--- src/rtl/alu_pkg.sv ---
// Shared types and constants for the ALU issue scheduler and its testbench.
package alu_pkg;

   typedef enum logic [3:0] {
      OP_AND    = 4'd0,
      OP_OR     = 4'd1,
      OP_NOT    = 4'd2,
      OP_ADD    = 4'd3,
      OP_SUB    = 4'd4,
      OP_INC    = 4'd5,
      OP_SHL    = 4'd6,
      OP_SHR    = 4'd7,
      OP_POPCNT = 4'd8
   } alu_op_e;

   localparam int ALU_LATENCY_C = 6;
   localparam int TAG_W_C       = 4;

   typedef struct packed {
      logic [63:0]        data;
      logic [TAG_W_C-1:0] tag;
      logic               err;
   } resp_t;

   // Opcodes above POPCNT have no ALU meaning and are issued as NOPs.
   function automatic logic opIsValid(input logic [3:0] op);
      return op <= 4'(OP_POPCNT);
   endfunction

endpackage

--- src/rtl/sync_fifo.sv ---
// Single-clock FIFO with registered pointers and an occupancy count.
module sync_fifo #(
   parameter int WIDTH = 8,
   parameter int DEPTH = 8
) (
   input  logic                   clk,
   input  logic                   rst,
   input  logic                   push,
   input  logic                   pop,
   input  logic [WIDTH-1:0]       din,
   output logic [WIDTH-1:0]       dout,
   output logic                   full,
   output logic                   empty,
   output logic [$clog2(DEPTH):0] count
);

   localparam int AW = $clog2(DEPTH);
   localparam logic [AW:0] DEPTH_L = (AW + 1)'(DEPTH);

   logic [WIDTH-1:0] mem_q [DEPTH];
   logic [AW-1:0]    wrPtr_q;
   logic [AW-1:0]    rdPtr_q;
   logic [AW:0]      count_q;
   logic             doPush;
   logic             doPop;

   assign full   = (count_q == DEPTH_L);
   assign empty  = (count_q == '0);
   assign count  = count_q;
   assign dout   = mem_q[rdPtr_q];
   assign doPush = push & ~full;
   assign doPop  = pop & ~empty;

   // Storage array; contents are only meaningful between the pointers, so no reset.
   always_ff @(posedge clk) begin
      if (doPush) begin
         mem_q[wrPtr_q] <= din;
      end
   end

   // Pointers wrap naturally because DEPTH is a power of two.
   always_ff @(posedge clk or posedge rst) begin
      if (rst) begin
         wrPtr_q <= '0;
         rdPtr_q <= '0;
         count_q <= '0;
      end else begin
         if (doPush) begin
            wrPtr_q <= wrPtr_q + AW'(1);
         end
         if (doPop) begin
            rdPtr_q <= rdPtr_q + AW'(1);
         end
         case ({doPush, doPop})
            2'b10:   count_q <= count_q + (AW + 1)'(1);
            2'b01:   count_q <= count_q - (AW + 1)'(1);
            default: count_q <= count_q;
         endcase
      end
   end

endmodule

--- src/rtl/alu_issue_sched.sv ---
// Front-end for the no-backpressure pipelined ALU: issues tagged requests,
// pairs returning results with their tags and replays them in issue order.
module alu_issue_sched
   import alu_pkg::*;
#(
   parameter int DEPTH       = 8,
   parameter int ALU_LATENCY = ALU_LATENCY_C,
   parameter int TAG_W       = 4
) (
   input  logic             clk,
   input  logic             rst,
   input  logic             req_valid,
   output logic             req_ready,
   input  logic [63:0]      req_a,
   input  logic [63:0]      req_b,
   input  logic [3:0]       req_op,
   input  logic [TAG_W-1:0] req_tag,
   output logic [63:0]      alu_a,
   output logic [63:0]      alu_b,
   output logic [3:0]       alu_op,
   output logic             alu_valid,
   input  logic [63:0]      alu_z,
   input  logic             alu_valid_o,
   output logic             resp_valid,
   input  logic             resp_ready,
   output logic [63:0]      resp_data,
   output logic [TAG_W-1:0] resp_tag,
   output logic             resp_err,
   output logic             proto_err
);

   localparam int CW = $clog2(DEPTH + 1);
   localparam int BW = $clog2(ALU_LATENCY + 2);
   localparam int FW = 64 + TAG_W + 1;
   localparam logic [CW-1:0] DEPTH_C = CW'(DEPTH);
   localparam logic [BW-1:0] BLANK_C = BW'(ALU_LATENCY + 1);

   logic [CW-1:0]      cnt_q, cnt_d;
   logic [BW-1:0]      blank_q;
   logic               blank;
   logic               accept;
   logic               reqErr;
   logic               pop;
   logic               push;
   logic               lost;
   logic               protoHit;
   logic               finalVld;
   logic               protoErr_q;

   logic [63:0]        aluA_q, aluB_q;
   logic [3:0]         aluOp_q;
   logic               aluValid_q;

   logic [ALU_LATENCY:0] pipeVld_q;
   logic [ALU_LATENCY:0] pipeErr_q;
   logic [TAG_W-1:0]     pipeTag_q [ALU_LATENCY+1];

   logic [FW-1:0]      pushWord, headWord, respLast_q, respWord;
   logic               fifoFull, fifoEmpty;
   logic [$clog2(DEPTH):0] fifoCount;

   assign blank     = (blank_q != '0);
   assign req_ready = ~blank & (cnt_q < DEPTH_C);
   assign accept    = req_valid & req_ready;
   assign reqErr    = ~opIsValid(req_op);

   assign finalVld  = pipeVld_q[ALU_LATENCY];
   assign push      = finalVld & alu_valid_o;
   assign lost      = finalVld & ~alu_valid_o;
   assign protoHit  = ~blank & (finalVld ^ alu_valid_o);
   assign pushWord  = {pipeErr_q[ALU_LATENCY] ? 64'd0 : alu_z,
                       pipeTag_q[ALU_LATENCY], pipeErr_q[ALU_LATENCY]};

   assign pop        = ~fifoEmpty & resp_ready;
   assign resp_valid = ~fifoEmpty;
   assign respWord   = fifoEmpty ? respLast_q : headWord;
   assign resp_data  = respWord[FW-1 -: 64];
   assign resp_tag   = respWord[TAG_W:1];
   assign resp_err   = respWord[0];
   assign proto_err  = protoErr_q;

   assign alu_a     = aluA_q;
   assign alu_b     = aluB_q;
   assign alu_op    = aluOp_q;
   assign alu_valid = aluValid_q;

   // Hold off new work until stale ALU valid stages from before reset have drained.
   always_ff @(posedge clk or posedge rst) begin
      if (rst) begin
         blank_q <= BLANK_C;
      end else if (blank_q != '0) begin
         blank_q <= blank_q - BW'(1);
      end
   end

   // Credits cover every op in the ALU plus every buffered result; a slot lost
   // to a missing ALU response is handed back so the port cannot starve.
   always_comb begin
      cnt_d = cnt_q + CW'(accept) - CW'(pop) - CW'(lost);
   end

   // Credit counter register.
   always_ff @(posedge clk or posedge rst) begin
      if (rst) begin
         cnt_q <= '0;
      end else begin
         cnt_q <= cnt_d;
      end
   end

   // Issue register: operands held when idle, invalid opcodes sent as a harmless AND.
   always_ff @(posedge clk or posedge rst) begin
      if (rst) begin
         aluA_q     <= '0;
         aluB_q     <= '0;
         aluOp_q    <= '0;
         aluValid_q <= 1'b0;
      end else begin
         aluValid_q <= accept;
         if (accept) begin
            aluA_q  <= req_a;
            aluB_q  <= req_b;
            aluOp_q <= reqErr ? 4'(OP_AND) : req_op;
         end
      end
   end

   // Tag pipe whose last stage lines up with alu_valid_o for the same op.
   always_ff @(posedge clk or posedge rst) begin
      if (rst) begin
         pipeVld_q <= '0;
         pipeErr_q <= '0;
         for (int i = 0; i <= ALU_LATENCY; i++) begin
            pipeTag_q[i] <= '0;
         end
      end else begin
         pipeVld_q    <= {pipeVld_q[ALU_LATENCY-1:0], accept};
         pipeErr_q    <= {pipeErr_q[ALU_LATENCY-1:0], accept & reqErr};
         pipeTag_q[0] <= accept ? req_tag : '0;
         for (int i = 1; i <= ALU_LATENCY; i++) begin
            pipeTag_q[i] <= pipeTag_q[i-1];
         end
      end
   end

   // Sticky protocol error: an ALU result with no owner or an owner with no result.
   always_ff @(posedge clk or posedge rst) begin
      if (rst) begin
         protoErr_q <= 1'b0;
      end else if (protoHit) begin
         protoErr_q <= 1'b1;
      end
   end

   // Remember the last popped entry so the response port holds steady when empty.
   always_ff @(posedge clk or posedge rst) begin
      if (rst) begin
         respLast_q <= '0;
      end else if (pop) begin
         respLast_q <= headWord;
      end
   end

   sync_fifo #(
      .WIDTH (FW),
      .DEPTH (DEPTH)
   ) resultFifo (
      .clk   (clk),
      .rst   (rst),
      .push  (push),
      .pop   (pop),
      .din   (pushWord),
      .dout  (headWord),
      .full  (fifoFull),
      .empty (fifoEmpty),
      .count (fifoCount)
   );

   // The credit scheme must make overflow unreachable and bound buffered entries.
   assert property (@(posedge clk) disable iff (rst) !(push && fifoFull));
   assert property (@(posedge clk) disable iff (rst) fifoCount <= cnt_q);

endmodule

--- config.mk ---
export PLATFORM = ihp-sg13g2
export DESIGN_NAME = alu_issue_sched
export DESIGN_NICKNAME = d
export VERILOG_FILES = /design/src/rtl/alu_pkg.sv /design/src/rtl/sync_fifo.sv /design/src/rtl/alu_issue_sched.sv
export SDC_FILE = /design/constraint.sdc
export NUM_CORES = 1
export LEC_CHECK = 0
export ABC_CLOCK_PERIOD_IN_PS = 6800
export BUFFER_PORTS_ARGS = -buffer_cell sg13g2_buf_2
export CAP_MARGIN = 10
export CORE_ASPECT_RATIO = 0.5
export CORE_MARGIN = 20
export CORE_UTILIZATION = 50
export DETAILED_ROUTE_END_ITERATION = 6
export PLACE_DENSITY = 0.72
export SYNTH_ARGS = -nofsm -noshare
export SYNTH_HDL_FRONTEND = slang
export SYNTH_HIERARCHICAL = 1
export SYNTH_SLANG_ARGS = --single-unit
--- constraint.sdc ---
create_clock -name clk -period 6.8 [get_ports clk]
set_input_delay 0.68 -clock clk [delete_from_list [all_inputs] [get_ports clk]]
set_output_delay 0.68 -clock clk [all_outputs]
set_load 0.02 [all_outputs]
==> flow_summary.html, run 1 <==
<table>
<tr><th>Metric</th><th>Value</th></tr>
<tr><th colspan="2">STA</th></tr>
<tr><td>Final count of pins violating max slew</td><td>0</td></tr>
<tr><td>Worst relative slew slack</td><td>0.778</td></tr>
<tr><td>Final-report setup violation count</td><td>0</td></tr>
<tr><td>Period minus WS final</td><td>3.37 ns</td></tr>
<tr><td>Largest clock skew in the final design</td><td>about 0.014 ns</td></tr>
<tr><td>Highest clock rate</td><td>297 MHz</td></tr>
<tr><td>Final worst hold slack</td><td>0.188 ns</td></tr>
<tr><td>Unrepaired setup endpoints after global routing</td><td>false</td></tr>
<tr><td>Slew at the pin closest to its max-slew limit</td><td>0.558 ns</td></tr>
<tr><td>Sum of negative setup slack</td><td>0 ns</td></tr>
<tr><td>Fraction of the cycle the final worst path needs</td><td>0.495</td></tr>
<tr><td>Number of max-fanout violations in the final report</td><td>1</td></tr>
<tr><td>Hold violation total from the final report</td><td>0</td></tr>
<tr><th colspan="2">Detailed routing</th></tr>
<tr><td>Post-detailed-routing wire length</td><td>116 mm</td></tr>
<tr><td>Via-per-instance ratio</td><td>just under 6</td></tr>
<tr><td>Detailed router's first-iteration violation count</td><td>roughly 530</td></tr>
<tr><td>DRC Markers</td><td>0</td></tr>
<tr><td>Mean routed wirelength per cell</td><td>34.5 um</td></tr>
<tr><td>Drt first pass iters</td><td>4</td></tr>
<tr><td>Total number of vias</td><td>19800</td></tr>
<tr><td>Number of nets with antenna violations after routing</td><td>0</td></tr>
<tr><th colspan="2">Job</th></tr>
<tr><td>Count of max-cap constraint violations</td><td>0</td></tr>
<tr><th colspan="2">Floorplan</th></tr>
<tr><td>Total core area</td><td>130000 um2</td></tr>
<tr><td>IO Count</td><td>around 400</td></tr>
<tr><td>Width of the chip</td><td>554 um</td></tr>
<tr><td>Std cell rows</td><td>67</td></tr>
<tr><td>Starting utilization of the core area</td><td>0.508</td></tr>
<tr><td>Tapcell count</td><td>0</td></tr>
<tr><td>Die area</td><td>164000 um2</td></tr>
<tr><td>Die Y-Extent</td><td>297 um</td></tr>
<tr><th colspan="2">Clocking</th></tr>
<tr><td>Hold buffer count at CTS</td><td>0</td></tr>
<tr><td>Clock latency of the later-clocked register in the worst-skew pair</td><td>between 0.3 and 0.4 ns</td></tr>
<tr><td>Count of cells resized by post-cts repair</td><td>0</td></tr>
<tr><td>Number of H-tree levels</td><td>4</td></tr>
<tr><td>Root Buffer Master</td><td>sg13g2_buf_16</td></tr>
<tr><td>CTS sink count</td><td>813</td></tr>
<tr><td>CTS buffer count</td><td>119</td></tr>
<tr><td>Post-CTS Setup Repair Bufs</td><td>0</td></tr>
<tr><td>Clock-pin transition on the worst setup and hold timing paths</td><td>0.02 ns</td></tr>
<tr><td>Maximum root-to-sink buffer count</td><td>3</td></tr>
<tr><td>TritonCTS clock tree</td><td>built</td></tr>
<tr><th colspan="2">Critical path</th></tr>
<tr><td>Cell type of the slowest stage on the worst timing path</td><td>sg13g2_nor4_1</td></tr>
<tr><td>End of the worst register-to-register path</td><td>respLast_q[17]</td></tr>
<tr><td>Required time at the worst-slack endpoint</td><td>between 6 and 7 ns</td></tr>
<tr><td>Setup CP Type</td><td>register to primary output</td></tr>
<tr><td>Critical Path Most Common Cell</td><td>sg13g2_buf_1</td></tr>
<tr><td>Cells on worst reg2reg path</td><td>7</td></tr>
<tr><td>Crit path DAT</td><td>2.69 ns</td></tr>
<tr><td>Flop2flop setup slack</td><td>4.33 ns</td></tr>
<tr><td>Endpoint kind of the worst setup timing path</td><td>primary output</td></tr>
<tr><td>Cell Chain, Critical Path</td><td>nor4_1 &gt; buf_1 &gt; buf_1 &gt; buf_1 &gt; buf_1 &gt; buf_1 &gt; mux2_1 &gt; buf_2</td></tr>
<tr><td>Combined buffer and inverter count along the critical path</td><td>6</td></tr>
<tr><td>Critical Path Source Type</td><td>register</td></tr>
<tr><td>Kind of cell with the highest combined delay on the critical path</td><td>buffers and inverters</td></tr>
<tr><td>Maximum fanout count along the critical path</td><td>8</td></tr>
<tr><td>Startpoint of the worst register-to-register path</td><td>resultFifo/count[1]</td></tr>
<tr><td>Largest stage delay on the critical path</td><td>0.50 ns</td></tr>
<tr><th colspan="2">Global routing</th></tr>
<tr><td>Leftover overflow at the end of global routing</td><td>0</td></tr>
<tr><td>Aggregate global-route resource usage</td><td>0.0893</td></tr>
<tr><td>Vias in the first global route</td><td>about 23000</td></tr>
<tr><td>Global-route wire length before repair</td><td>between 150 and 200 mm</td></tr>
<tr><td>Antenna violations before repair</td><td>0</td></tr>
<tr><td>Largest net degree at the start of global routing</td><td>17</td></tr>
<tr><th colspan="2">Yosys</th></tr>
<tr><td>Flop and latch count out of synthesis</td><td>813</td></tr>
<tr><td>Count of cell types in the netlist</td><td>38</td></tr>
<tr><td>Leading cell types by total area after synthesis</td><td>sg13g2_dfrbpq_1 (60%), sg13g2_mux2_1 (24%), sg13g2_mux4_1 (8.0%), sg13g2_buf_8 (1.6%), sg13g2_buf_1 (1.2%)</td></tr>
<tr><td>Syn Std Cell Area</td><td>66000 um2</td></tr>
<tr><td>Average cell area after synthesis</td><td>between 20 and 30 um2</td></tr>
<tr><td>Library cell occupying the most area in the post-synthesis netlist</td><td>sg13g2_dfrbpq_1</td></tr>
<tr><td>Synthesized instance count</td><td>2253</td></tr>
<tr><td>Yosys warning total</td><td>4</td></tr>
<tr><td>Sequential share of the synthesized area</td><td>0.604</td></tr>
<tr><td>Fraction of post-synthesis cell area in the top cell type by area</td><td>0.604</td></tr>
<tr><th colspan="2">Finish</th></tr>
<tr><td>Area added between synthesis and finish</td><td>18.6%</td></tr>
<tr><td>Sequential cell area</td><td>39800 um2</td></tr>
<tr><td>Net count of the finished layout</td><td>3548</td></tr>
<tr><td>Most frequent standard cell in the layout excluding fill and tap cells</td><td>sg13g2_mux2_1</td></tr>
<tr><td>Total area of multi-input combinational cells</td><td>about 23000 um2</td></tr>
<tr><td>Final instance area</td><td>between 70000 and 80000 um2</td></tr>
<tr><td>Ratio of cells with drive above 1 in the final layout</td><td>0.165</td></tr>
<tr><td># diodes</td><td>0</td></tr>
<tr><td>Fillers</td><td>5957</td></tr>
<tr><td>Commonest cells after routing, fill and taps aside</td><td>sg13g2_mux2_1 (887), sg13g2_dfrbpq_1 (813), sg13g2_tiehi (552)</td></tr>
<tr><th colspan="2">Placement</th></tr>
<tr><td>Detailed Place HPWL</td><td>87.0 mm</td></tr>
<tr><td>Placed cell area</td><td>72400 um2</td></tr>
<tr><td>Global placer's final weighted congestion</td><td>slightly above 0.6</td></tr>
<tr><td>Number of buffers inserted by port buffering</td><td>409</td></tr>
<tr><th colspan="2">Run status</th></tr>
<tr><td>Status</td><td>finished, violations left</td></tr>
<tr><td>Violations in the final reports</td><td>fanout limit</td></tr>
<tr><th colspan="2">Power and ir drop</th></tr>
<tr><td>Power per cell area</td><td>240 nW/um2</td></tr>
<tr><td>Sequential power share</td><td>0.515</td></tr>
<tr><td>Static leakage</td><td>3850 nW</td></tr>
<tr><td>Internal portion of total power</td><td>roughly 15 mW</td></tr>
<tr><td>Sw Share</td><td>0.217</td></tr>
<tr><td>Clock group share of total power</td><td>0.223</td></tr>
<tr><td>Switching Power</td><td>roughly 4.1 mW</td></tr>
<tr><td>Part of the total power dissipated in combinational logic</td><td>0.262</td></tr>
<tr><td>Max IR drop VDD</td><td>0.00351 V</td></tr>
<tr><th colspan="2">Min path</th></tr>
<tr><td>Number of cells on the worst hold path</td><td>0</td></tr>
<tr><td>Startpoint of the most critical hold path</td><td>pipeErr_q[3]</td></tr>
<tr><td>Hold path endpoint</td><td>pipeErr_q[4]</td></tr>
<tr><td>Worst hold path class</td><td>register to register</td></tr>
</table>
layout make-up:
class	instances	share of cell area
Clock buffer	130	0.0750
Timing Repair Buffer	642	0.0690
Multi-Input combinational cell	1199	0.295
Tie cell	552	0.0512
Inverter	16	0.00127
Sequential cell	813	0.509
cells by family (layout without fill, tap and decap cells):
logic type / Yosys count / after routing / synth area share
buffers and inverters: 240 / 788 / 0.0465
flip-flops: 813 / 813 / 0.604
AND/OR/NAND/NOR: 137 / 137 / 0.0196
XOR/XNOR: 14 / 14 / 0.00308
AO/OA/AOI/OAI: 23 / 23 / 0.00349
other: 1 / 552 / 0.000110
multiplexers: 1025 / 1025 / 0.324
cells in the mapped netlist (all sizes together):
| cell | count |
|---|---|
| a21oi | 9 |
| a221oi | 1 |
| a22oi | 3 |
| and2 | 7 |
| and3 | 1 |
| and4 | 1 |
| buf | 224 |
| dfrbpq | 813 |
| inv | 16 |
| mux2 | 887 |
| mux4 | 138 |
| nand2 | 18 |
| nand2b | 7 |
| nand3 | 9 |
| nand3b | 2 |
| nand4 | 3 |
| nor2 | 6 |
| nor2b | 67 |
| nor3 | 10 |
| nor4 | 3 |
| o21ai | 10 |
| or2 | 2 |
| or3 | 1 |
| tiehi | 1 |
| xnor2 | 8 |
| xor2 | 6 |
power groups by stage:
stage | sequential, mW | combinational [mW] | clock [mW]
after floorplan | 9.72 | 3.66 | 0
after global placement | 9.70 | 4.92 | 0
after detailed placement | 9.73 | 4.97 | 0
after CTS | 9.69 | 4.99 | 4.21
after global routing | 9.82 | 5.28 | 4.38
final | 9.67 | 4.93 | 4.18
metal layers:
layer | wire [um] | share of wire | global-route usage
Metal5 | 16 | 0.00014 | 0
Metal4 | 542 | 0.0047 | 0.000401
Metal3 | 54500 | 0.47 | 0.157
Metal2 | 60500 | 0.52 | 0.203
worst max path at each step:
stage                        start           end  slack, ns  cells after the start
6_report       resultFifo/count[1]  resp_data[2]       3.43                      8
5_1_grt        resultFifo/count[1]  resp_data[2]       3.07                      8
4_1_cts        resultFifo/count[1]  resp_data[2]       3.30                      8
3_5_place_dp   resultFifo/count[1]  resp_data[2]       3.71                      8
3_3_place_gp   resultFifo/count[1]  resp_data[3]       3.77                      8
2_1_floorplan                  rst      alu_a[0]       1.67                      1
metrics by stage:
| step | total power [mW] | utilization | worst slack (ns) | std cells |
|---|---|---|---|---|
| 4_1_cts | 18.9 | 0.602 | 3.30 | 3352 |
| 2_1_floorplan | 13.4 | - | 1.67 | 2804 |
| 5_1_grt | 19.5 | 0.602 | 3.07 | 3352 |
| 3_3_place_gp | 14.6 | 0.557 | 3.77 | 3222 |
| 6_report | 18.8 | 0.602 | 3.43 | 3352 |
| 3_5_place_dp | 14.7 | 0.557 | 3.71 | 3222 |
state kept, by name (all words and copies together) (netlist names):
name / cells
resultFifo/mem_q: 552
respLast_q: 69
alu_a: 64
alu_b: 64
pipeTag_q: 28
pipeErr_q: 7
pipeVld_q: 7
alu_op: 4
cnt_q: 4
resultFifo/count: 4
blank_q: 3
resultFifo/rdPtr_q: 3
resultFifo/wrPtr_q: 3
proto_err: 1
Power figures use the tool's default switching activity.
==> run 2: changes to the inputs <==
Settings changed: ABC_AREA set to 1, ABC_CLOCK_PERIOD_IN_PS 6800 to 2700, PLACE_DENSITY 0.72 to 0.74.
Clock period 6.8 ns to 2.7 ns, I/O delays scaled along.
==> flow_summary.html, run 2 <==
<table>
<tr><th>Metric</th><th>Value</th></tr>
<tr><th colspan="2">Run status</th></tr>
<tr><td>Status</td><td>finished, violations left</td></tr>
<tr><td>Violations in the final reports</td><td>fanout limit</td></tr>
<tr><th colspan="2">Clocking</th></tr>
<tr><td>Clock-pin transition on the worst setup and hold timing paths</td><td>approximately 0.03 ns</td></tr>
<tr><td>Number of H-tree levels</td><td>4</td></tr>
<tr><td>CTS buffer count</td><td>around 120</td></tr>
<tr><td>CTS sink count</td><td>813</td></tr>
<tr><td>Count of cells resized by post-cts repair</td><td>0</td></tr>
<tr><td>Root Buffer Master</td><td>sg13g2_buf_16</td></tr>
<tr><td>Post-CTS Setup Repair Bufs</td><td>0</td></tr>
<tr><td>Clock latency of the later-clocked register in the worst-skew pair</td><td>between 0.3 and 0.4 ns</td></tr>
<tr><td>Hold buffer count at CTS</td><td>0</td></tr>
<tr><td>TritonCTS clock tree</td><td>built</td></tr>
<tr><td>Maximum root-to-sink buffer count</td><td>3</td></tr>
<tr><th colspan="2">Detailed routing</th></tr>
<tr><td>Via-per-instance ratio</td><td>5.84</td></tr>
<tr><td>Total number of vias</td><td>~29000</td></tr>
<tr><td>Mean routed wirelength per cell</td><td>27.8 um</td></tr>
<tr><td>Wire length on Metal2</td><td>~74 mm</td></tr>
<tr><td>Drt first pass iters</td><td>5</td></tr>
<tr><td>Number of nets with antenna violations after routing</td><td>0</td></tr>
<tr><td>Post-detailed-routing wire length</td><td>around 140 mm</td></tr>
<tr><td>Routed wire length on Metal4</td><td>~3.6 mm</td></tr>
<tr><td>DRC Markers</td><td>0</td></tr>
<tr><td>Detailed router's first-iteration violation count</td><td>1476</td></tr>
<tr><td>Metal3 routed WL</td><td>~62 mm</td></tr>
<tr><th colspan="2">Global routing</th></tr>
<tr><td>Highest-utilization routing layer at the global route stage</td><td>Metal2</td></tr>
<tr><td>Vias in the first global route</td><td>30300</td></tr>
<tr><td>Leftover overflow at the end of global routing</td><td>0</td></tr>
<tr><td>Metal2 usage in global routing</td><td>0.246</td></tr>
<tr><td>Aggregate global-route resource usage</td><td>0.101</td></tr>
<tr><td>Metal4 demand-to-capacity share in global routing</td><td>0.000980</td></tr>
<tr><td>Antenna violations before repair</td><td>0</td></tr>
<tr><td>Largest net degree at the start of global routing</td><td>17</td></tr>
<tr><td>Metal3 GRT Util</td><td>0.164</td></tr>
<tr><td>Global-route wire length before repair</td><td>213 mm</td></tr>
<tr><th colspan="2">Critical path</th></tr>
<tr><td>Cell type of the slowest stage on the worst timing path</td><td>sg13g2_dfrbpq_1</td></tr>
<tr><td>Critical Path Most Common Cell</td><td>sg13g2_buf_1</td></tr>
<tr><td>Maximum fanout count along the critical path</td><td>8</td></tr>
<tr><td>Setup CP Type</td><td>register to primary output</td></tr>
<tr><td>Crit path DAT</td><td>2.18 ns</td></tr>
<tr><td>Endpoint kind of the worst setup timing path</td><td>primary output</td></tr>
<tr><td>Cell Chain, Critical Path</td><td>buf_1 &gt; buf_2 &gt; buf_1 &gt; buf_1 &gt; buf_1 &gt; o21ai_1 &gt; a21oi_1 &gt; a221oi_1 &gt; o21ai_1 &gt; inv_1 &gt; o21ai_1 &gt; buf_2</td></tr>
<tr><td>Required time at the worst-slack endpoint</td><td>2.43 ns</td></tr>
<tr><td>Critical Path Source Type</td><td>register</td></tr>
<tr><td>Flop2flop setup slack</td><td>0.65 ns</td></tr>
<tr><td>Critical path startpoint</td><td>resultFifo/rdPtr_q[0]</td></tr>
<tr><td>Startpoint of the worst register-to-register path</td><td>resultFifo/count[1]</td></tr>
<tr><td>Largest stage delay on the critical path</td><td>0.24 ns</td></tr>
<tr><th colspan="2">Min path</th></tr>
<tr><td>Startpoint of the most critical hold path</td><td>req_tag[2]</td></tr>
<tr><td>Worst hold path class</td><td>input port to register</td></tr>
<tr><th colspan="2">Yosys</th></tr>
<tr><td>Synthesized instance count</td><td>3747</td></tr>
<tr><td>Yosys warning total</td><td>4</td></tr>
<tr><td>Syn Std Cell Area</td><td>69900 um2</td></tr>
<tr><td>Average cell area after synthesis</td><td>18.7 um2</td></tr>
<tr><th colspan="2">STA</th></tr>
<tr><td>Final-report setup violation count</td><td>0</td></tr>
<tr><td>Unrepaired setup endpoints after global routing</td><td>true</td></tr>
<tr><td>Fraction of the cycle the final worst path needs</td><td>0.906</td></tr>
<tr><td>Final count of pins violating max slew</td><td>0</td></tr>
<tr><td>Slew at the pin closest to its max-slew limit</td><td>0.608 ns</td></tr>
<tr><td>Worst relative slew slack</td><td>0.757</td></tr>
<tr><td>Highest clock rate</td><td>409 MHz</td></tr>
<tr><td>Period minus WS final</td><td>2.45 ns</td></tr>
<tr><td>Hold violation total from the final report</td><td>0</td></tr>
<tr><td>Worst setup margin</td><td>0.254 ns</td></tr>
<tr><td>Largest clock skew in the final design</td><td>0.0127 ns</td></tr>
<tr><td>Number of max-fanout violations in the final report</td><td>1</td></tr>
<tr><th colspan="2">Power and ir drop</th></tr>
<tr><td>Power per cell area</td><td>592 nW/um2</td></tr>
<tr><td>Max IR drop VDD</td><td>approximately 0.022 V</td></tr>
<tr><td>Static leakage</td><td>4060 nW</td></tr>
<tr><th colspan="2">Finish</th></tr>
<tr><td>Top reg by flops</td><td>resultFifo/mem_q</td></tr>
<tr><td>Utilization of the core after routing</td><td>0.593</td></tr>
<tr><td>Net count of the finished layout</td><td>5189</td></tr>
<tr><td># diodes</td><td>0</td></tr>
<tr><td>Most frequent standard cell in the layout excluding fill and tap cells</td><td>sg13g2_dfrbpq_1</td></tr>
<tr><td>Fillers</td><td>6973</td></tr>
<tr><td>Area added between synthesis and finish</td><td>16.8%</td></tr>
<tr><td>Regs by FF count</td><td>resultFifo/mem_q x552, respLast_q x69</td></tr>
<tr><td>Ratio of cells with drive above 1 in the final layout</td><td>0.205</td></tr>
<tr><td>Max reg flops</td><td>about 550</td></tr>
<tr><td>Commonest cells after routing, fill and taps aside</td><td>sg13g2_dfrbpq_1 (813), sg13g2_o21ai_1 (643), sg13g2_tiehi (552)</td></tr>
<tr><th colspan="2">Floorplan</th></tr>
<tr><td>Starting utilization of the core area</td><td>0.507</td></tr>
<tr><td>Width of the chip</td><td>569 um</td></tr>
<tr><td>IO Count</td><td>410</td></tr>
<tr><td>Die Y-Extent</td><td>roughly 300 um</td></tr>
<tr><td>Total core area</td><td>138000 um2</td></tr>
<tr><td>Tapcell count</td><td>0</td></tr>
<tr><td>Die area</td><td>173000 um2</td></tr>
<tr><td>Std cell rows</td><td>69</td></tr>
<tr><th colspan="2">Placement</th></tr>
<tr><td>Post-placement setup slack</td><td>0.589 ns</td></tr>
<tr><td>Number of buffers inserted by port buffering</td><td>409</td></tr>
<tr><td>Detailed Place HPWL</td><td>108 mm</td></tr>
<tr><td>Global placer's final weighted congestion</td><td>0.571</td></tr>
<tr><th colspan="2">Job</th></tr>
<tr><td>Count of max-cap constraint violations</td><td>0</td></tr>
</table>
==> run 2: layer usage <==
metal / up-vias / part of all wire
Metal1: 15000 / -
Metal4: 2 / 0.026
Metal3: 581 / 0.44
Metal5: - / 0.000050
Metal2: 13500 / 0.53
==> run 2: where the power goes <==
part | switching [mW] | internal (mW)
registers | 1.62 | 23.2
logic | 8.19 | 4.89
clock network | 3.57 | 6.95
total | 13.4 | 35.0
==> run 2: worst max-delay path, delay by kind of cell (launching register included) <==
family / cells / cell delay [ns]
AO/OA/AOI/OAI: 5 / 0.47
buffers and inverters: 7 / 1.13
flip-flops: 1 / 0.24
==> run 2: layout make-up <==
| cell class | count | area (um2) | area share |
|---|---|---|---|
| Clock buffer | 130 | 5880 | 0.0719 |
| Inverter | 357 | 1970 | 0.0241 |
| Multi-Input combinational cell | 2260 | 22700 | 0.278 |
| Sequential cell | 813 | 39800 | 0.487 |
| Tie cell | 552 | 4010 | 0.0490 |
| Timing Repair Buffer | 881 | 7330 | 0.0897 |
==> run 2: worst paths after layout <==
path	endpoint	cells past startpoint
max in group asynchronous	alu_a[10]	5
min in group asynchronous	resultFifo/count[3]	2
hold reg to reg	pipeTag_q[4]	0
setup / recovery	resp_data[45]	12
setup reg to reg	respLast_q[36]	11
hold / removal	pipeTag_q[26]	2
==> run 2: per-stage QoR <==
| step | TNS [ns] | power [mW] | std cells | area (um2) | hold slack (ns) |
|---|---|---|---|---|---|
| global route | -0.101 | 50.7 | 4993 | 81700 | 0.0261 |
| floorplan | 0 | 33.4 | 4298 | 73900 | 0.184 |
| finish | 0 | 48.4 | 4993 | 81700 | 0.0935 |
| global placement | 0 | 37.5 | 4863 | 75800 | 0.185 |
| detailed placement | 0 | 37.9 | 4863 | 75800 | 0.184 |
| CTS | 0 | 48.5 | 4993 | 81700 | 0.0244 |
==> run 3: changes to the inputs <==
Settings changed: ABC_CLOCK_PERIOD_IN_PS 2700 to 2500, PLACE_DENSITY 0.74 to 0.71.
Clock period 2.7 ns to 2.5 ns, I/O delays scaled along.
==> flow_summary.html, run 3 (synthesis results as in run 2) <==
<table>
<tr><th>Metric</th><th>Value</th></tr>
<tr><th colspan="2">Run status</th></tr>
<tr><td>Status</td><td>finished, violations left</td></tr>
<tr><td>Violations in the final reports</td><td>fanout limit</td></tr>
<tr><th colspan="2">STA</th></tr>
<tr><td>Unrepaired setup endpoints after global routing</td><td>true</td></tr>
<tr><td>Worst relative slew slack</td><td>0.791</td></tr>
<tr><td>Number of max-fanout violations in the final report</td><td>1</td></tr>
<tr><td>Highest clock rate</td><td>435 MHz</td></tr>
<tr><td>Final-report setup violation count</td><td>0</td></tr>
<tr><td>Fraction of the cycle the final worst path needs</td><td>0.920</td></tr>
<tr><td>Worst setup margin</td><td>0.199 ns</td></tr>
<tr><td>Period minus WS final</td><td>2.30 ns</td></tr>
<tr><td>Hold violation total from the final report</td><td>0</td></tr>
<tr><td>Largest clock skew in the final design</td><td>0.0126 ns</td></tr>
<tr><td>Slew at the pin closest to its max-slew limit</td><td>0.524 ns</td></tr>
<tr><td>Final count of pins violating max slew</td><td>0</td></tr>
<tr><th colspan="2">Critical path</th></tr>
<tr><td>Setup CP Type</td><td>register to primary output</td></tr>
<tr><td>Startpoint of the worst register-to-register path</td><td>resultFifo/count[0]</td></tr>
<tr><td>Maximum fanout count along the critical path</td><td>8</td></tr>
<tr><td>Crit path DAT</td><td>2.05 ns</td></tr>
<tr><td>Cells on worst reg2reg path</td><td>15</td></tr>
<tr><td>Critical path startpoint</td><td>resultFifo/rdPtr_q[1]</td></tr>
<tr><td>Endpoint kind of the worst setup timing path</td><td>primary output</td></tr>
<tr><td>End of the worst register-to-register path</td><td>cnt_q[3]</td></tr>
<tr><td>Flop2flop setup slack</td><td>a little over 0.6 ns</td></tr>
<tr><td>Critical Path Source Type</td><td>register</td></tr>
<tr><td>Required time at the worst-slack endpoint</td><td>between 2 and 2.5 ns</td></tr>
<tr><th colspan="2">Global routing</th></tr>
<tr><td>Aggregate global-route resource usage</td><td>0.104</td></tr>
<tr><td>Antenna violations before repair</td><td>1</td></tr>
<tr><td>Highest-utilization routing layer at the global route stage</td><td>Metal2</td></tr>
<tr><td>Leftover overflow at the end of global routing</td><td>0</td></tr>
<tr><td>Vias in the first global route</td><td>about 31000</td></tr>
<tr><td>Metal4 demand-to-capacity share in global routing</td><td>0.00203</td></tr>
<tr><td>Global-route wire length before repair</td><td>between 200 and 250 mm</td></tr>
<tr><td>Largest net degree at the start of global routing</td><td>17</td></tr>
<tr><td>Metal3 GRT Util</td><td>0.174</td></tr>
<tr><td>Metal2 usage in global routing</td><td>0.245</td></tr>
<tr><th colspan="2">Detailed routing</th></tr>
<tr><td>Number of nets with antenna violations after routing</td><td>0</td></tr>
<tr><td>Via-per-instance ratio</td><td>between 5 and 6</td></tr>
<tr><td>DRC Markers</td><td>0</td></tr>
<tr><td>Detailed router's first-iteration violation count</td><td>1376</td></tr>
<tr><td>Mean routed wirelength per cell</td><td>28.1 um</td></tr>
<tr><td>Post-detailed-routing wire length</td><td>142 mm</td></tr>
<tr><td>Drt first pass iters</td><td>5</td></tr>
<tr><td>Total number of vias</td><td>just under 30000</td></tr>
<tr><th colspan="2">Clocking</th></tr>
<tr><td>Post-CTS Setup Repair Bufs</td><td>0</td></tr>
<tr><td>Maximum root-to-sink buffer count</td><td>3</td></tr>
<tr><td>Clock latency of the later-clocked register in the worst-skew pair</td><td>roughly 0.36 ns</td></tr>
<tr><td>Clock-pin transition on the worst setup and hold timing paths</td><td>0.03 ns</td></tr>
<tr><td>CTS sink count</td><td>813</td></tr>
<tr><td>CTS buffer count</td><td>between 100 and 150</td></tr>
<tr><td>Root Buffer Master</td><td>sg13g2_buf_16</td></tr>
<tr><td>TritonCTS clock tree</td><td>built</td></tr>
<tr><td>Number of H-tree levels</td><td>4</td></tr>
<tr><th colspan="2">Finish</th></tr>
<tr><td>Ratio of cells with drive above 1 in the final layout</td><td>0.213</td></tr>
<tr><td>Net count of the finished layout</td><td>~5200</td></tr>
<tr><td># diodes</td><td>0</td></tr>
<tr><td>Final instance area</td><td>82900 um2</td></tr>
<tr><td>Max reg flops</td><td>552</td></tr>
<tr><td>Top reg by flops</td><td>resultFifo/mem_q</td></tr>
<tr><td>Most frequent standard cell in the layout excluding fill and tap cells</td><td>sg13g2_dfrbpq_1</td></tr>
<tr><td>Area added between synthesis and finish</td><td>18.5%</td></tr>
<tr><td>Commonest cells after routing, fill and taps aside</td><td>sg13g2_dfrbpq_1 (813), sg13g2_o21ai_1 (643), sg13g2_tiehi (552)</td></tr>
<tr><td>Regs by FF count</td><td>resultFifo/mem_q x552, respLast_q x69</td></tr>
<tr><th colspan="2">Placement</th></tr>
<tr><td>Post-placement setup slack</td><td>between 0.4 and 0.5 ns</td></tr>
<tr><td>Placed cell area</td><td>about 76000 um2</td></tr>
<tr><td>Detailed Place HPWL</td><td>between 100 and 150 mm</td></tr>
<tr><td>Global placer's final weighted congestion</td><td>0.568</td></tr>
<tr><td>Number of buffers inserted by port buffering</td><td>between 400 and 500</td></tr>
<tr><th colspan="2">Floorplan</th></tr>
<tr><td>Tapcell count</td><td>0</td></tr>
<tr><td>IO Count</td><td>410</td></tr>
<tr><td>Starting utilization of the core area</td><td>0.507</td></tr>
<tr><td>Std cell rows</td><td>69</td></tr>
<tr><td>Total core area</td><td>138000 um2</td></tr>
<tr><td>Width of the chip</td><td>569 um</td></tr>
<tr><td>Die Y-Extent</td><td>304 um</td></tr>
<tr><td>Die area</td><td>173000 um2</td></tr>
<tr><th colspan="2">Min path</th></tr>
<tr><td>Number of cells on the worst hold path</td><td>2</td></tr>
<tr><td>Hold path endpoint</td><td>alu_a[51]</td></tr>
<tr><td>Startpoint of the most critical hold path</td><td>req_a[51]</td></tr>
<tr><td>Worst hold path class</td><td>input port to register</td></tr>
<tr><th colspan="2">Job</th></tr>
<tr><td>Count of max-cap constraint violations</td><td>0</td></tr>
<tr><th colspan="2">Power and ir drop</th></tr>
<tr><td>Static leakage</td><td>4020 nW</td></tr>
<tr><td>Power after layout</td><td>52.5 mW</td></tr>
<tr><td>Power per cell area</td><td>634 nW/um2</td></tr>
<tr><td>Max IR drop VDD</td><td>0.0122 V</td></tr>
</table>
## run 3: changes by cell type in the layout (fill, tap and decap cells not counted), sizes merged
cell	previous run	this run
buf	1011	1023
dlygate4sd3	0	44
## run 3: how the worst max path moves through the flow
stage / end / slack (ns) / cells past startpoint
after floorplan: alu_a[0] / 0.94 / 1
after global placement: resp_data[22] / 0.51 / 11
after detailed placement: resp_data[8] / 0.41 / 10
after CTS: resp_data[20] / 0.006 / 10
after global routing: resp_data[49] / -0.003 / 10
final: resp_data[49] / 0.20 / 10
## run 3: metal layers
metal / wire length (um) / vias up
Metal4: 3530 / 0
Metal3: 64100 / 528
Metal1: - / 15100
Metal5: 0 / -
Metal2: 74300 / 13600
## run 3: through the flow
step                hold slack, ns  cells  setup TNS [ns]  utilization
detailed placement           0.184   4875               0        0.553
CTS                     0.00000716   5048               0        0.601
global placement             0.184   4875               0        0.553
global route              0.000148   5049        -0.00468        0.601
finish                      0.0888   5049               0        0.601
floorplan                    0.184   4298               0            -
## run 3: timing repair
action                                  in CTS  in global routing
resized for setup                            1                 13
hold buffers                                43                  1
hold endpoints to repair                    43                  1
endpoints found under the setup margin      13                 47
## run 3: layout make-up
| class | count | area, um2 |
|---|---|---|
| inverters | 357 | 1980 |
| fillers | 6895 | 55000 |
| flip-flops and latches | 813 | 39800 |
| clock buffers | 130 | 5880 |
| repair buffers | 937 | 8480 |
| tie cells | 552 | 4010 |
| multi-input cells | 2260 | 22700 |
## run 3: power breakdown
| part | internal [mW] | switching (mW) |
|---|---|---|
| Clock | 7.51 | 3.88 |
| Combinational | 5.44 | 8.92 |
| Sequential | 25.0 | 1.77 |
## run 3: worst max-delay path, stage by stage, from the launching register on
cell	delay [ns]
sg13g2_dfrbpq_1	0.28
sg13g2_nand2_1	0.20
sg13g2_inv_2	0.16
sg13g2_buf_8	0.13
sg13g2_buf_2	0.14
sg13g2_buf_1	0.16
sg13g2_a221oi_1	0.14
sg13g2_a22oi_1	0.19
sg13g2_inv_1	0.09
sg13g2_o21ai_1	0.10
sg13g2_buf_2	0.12
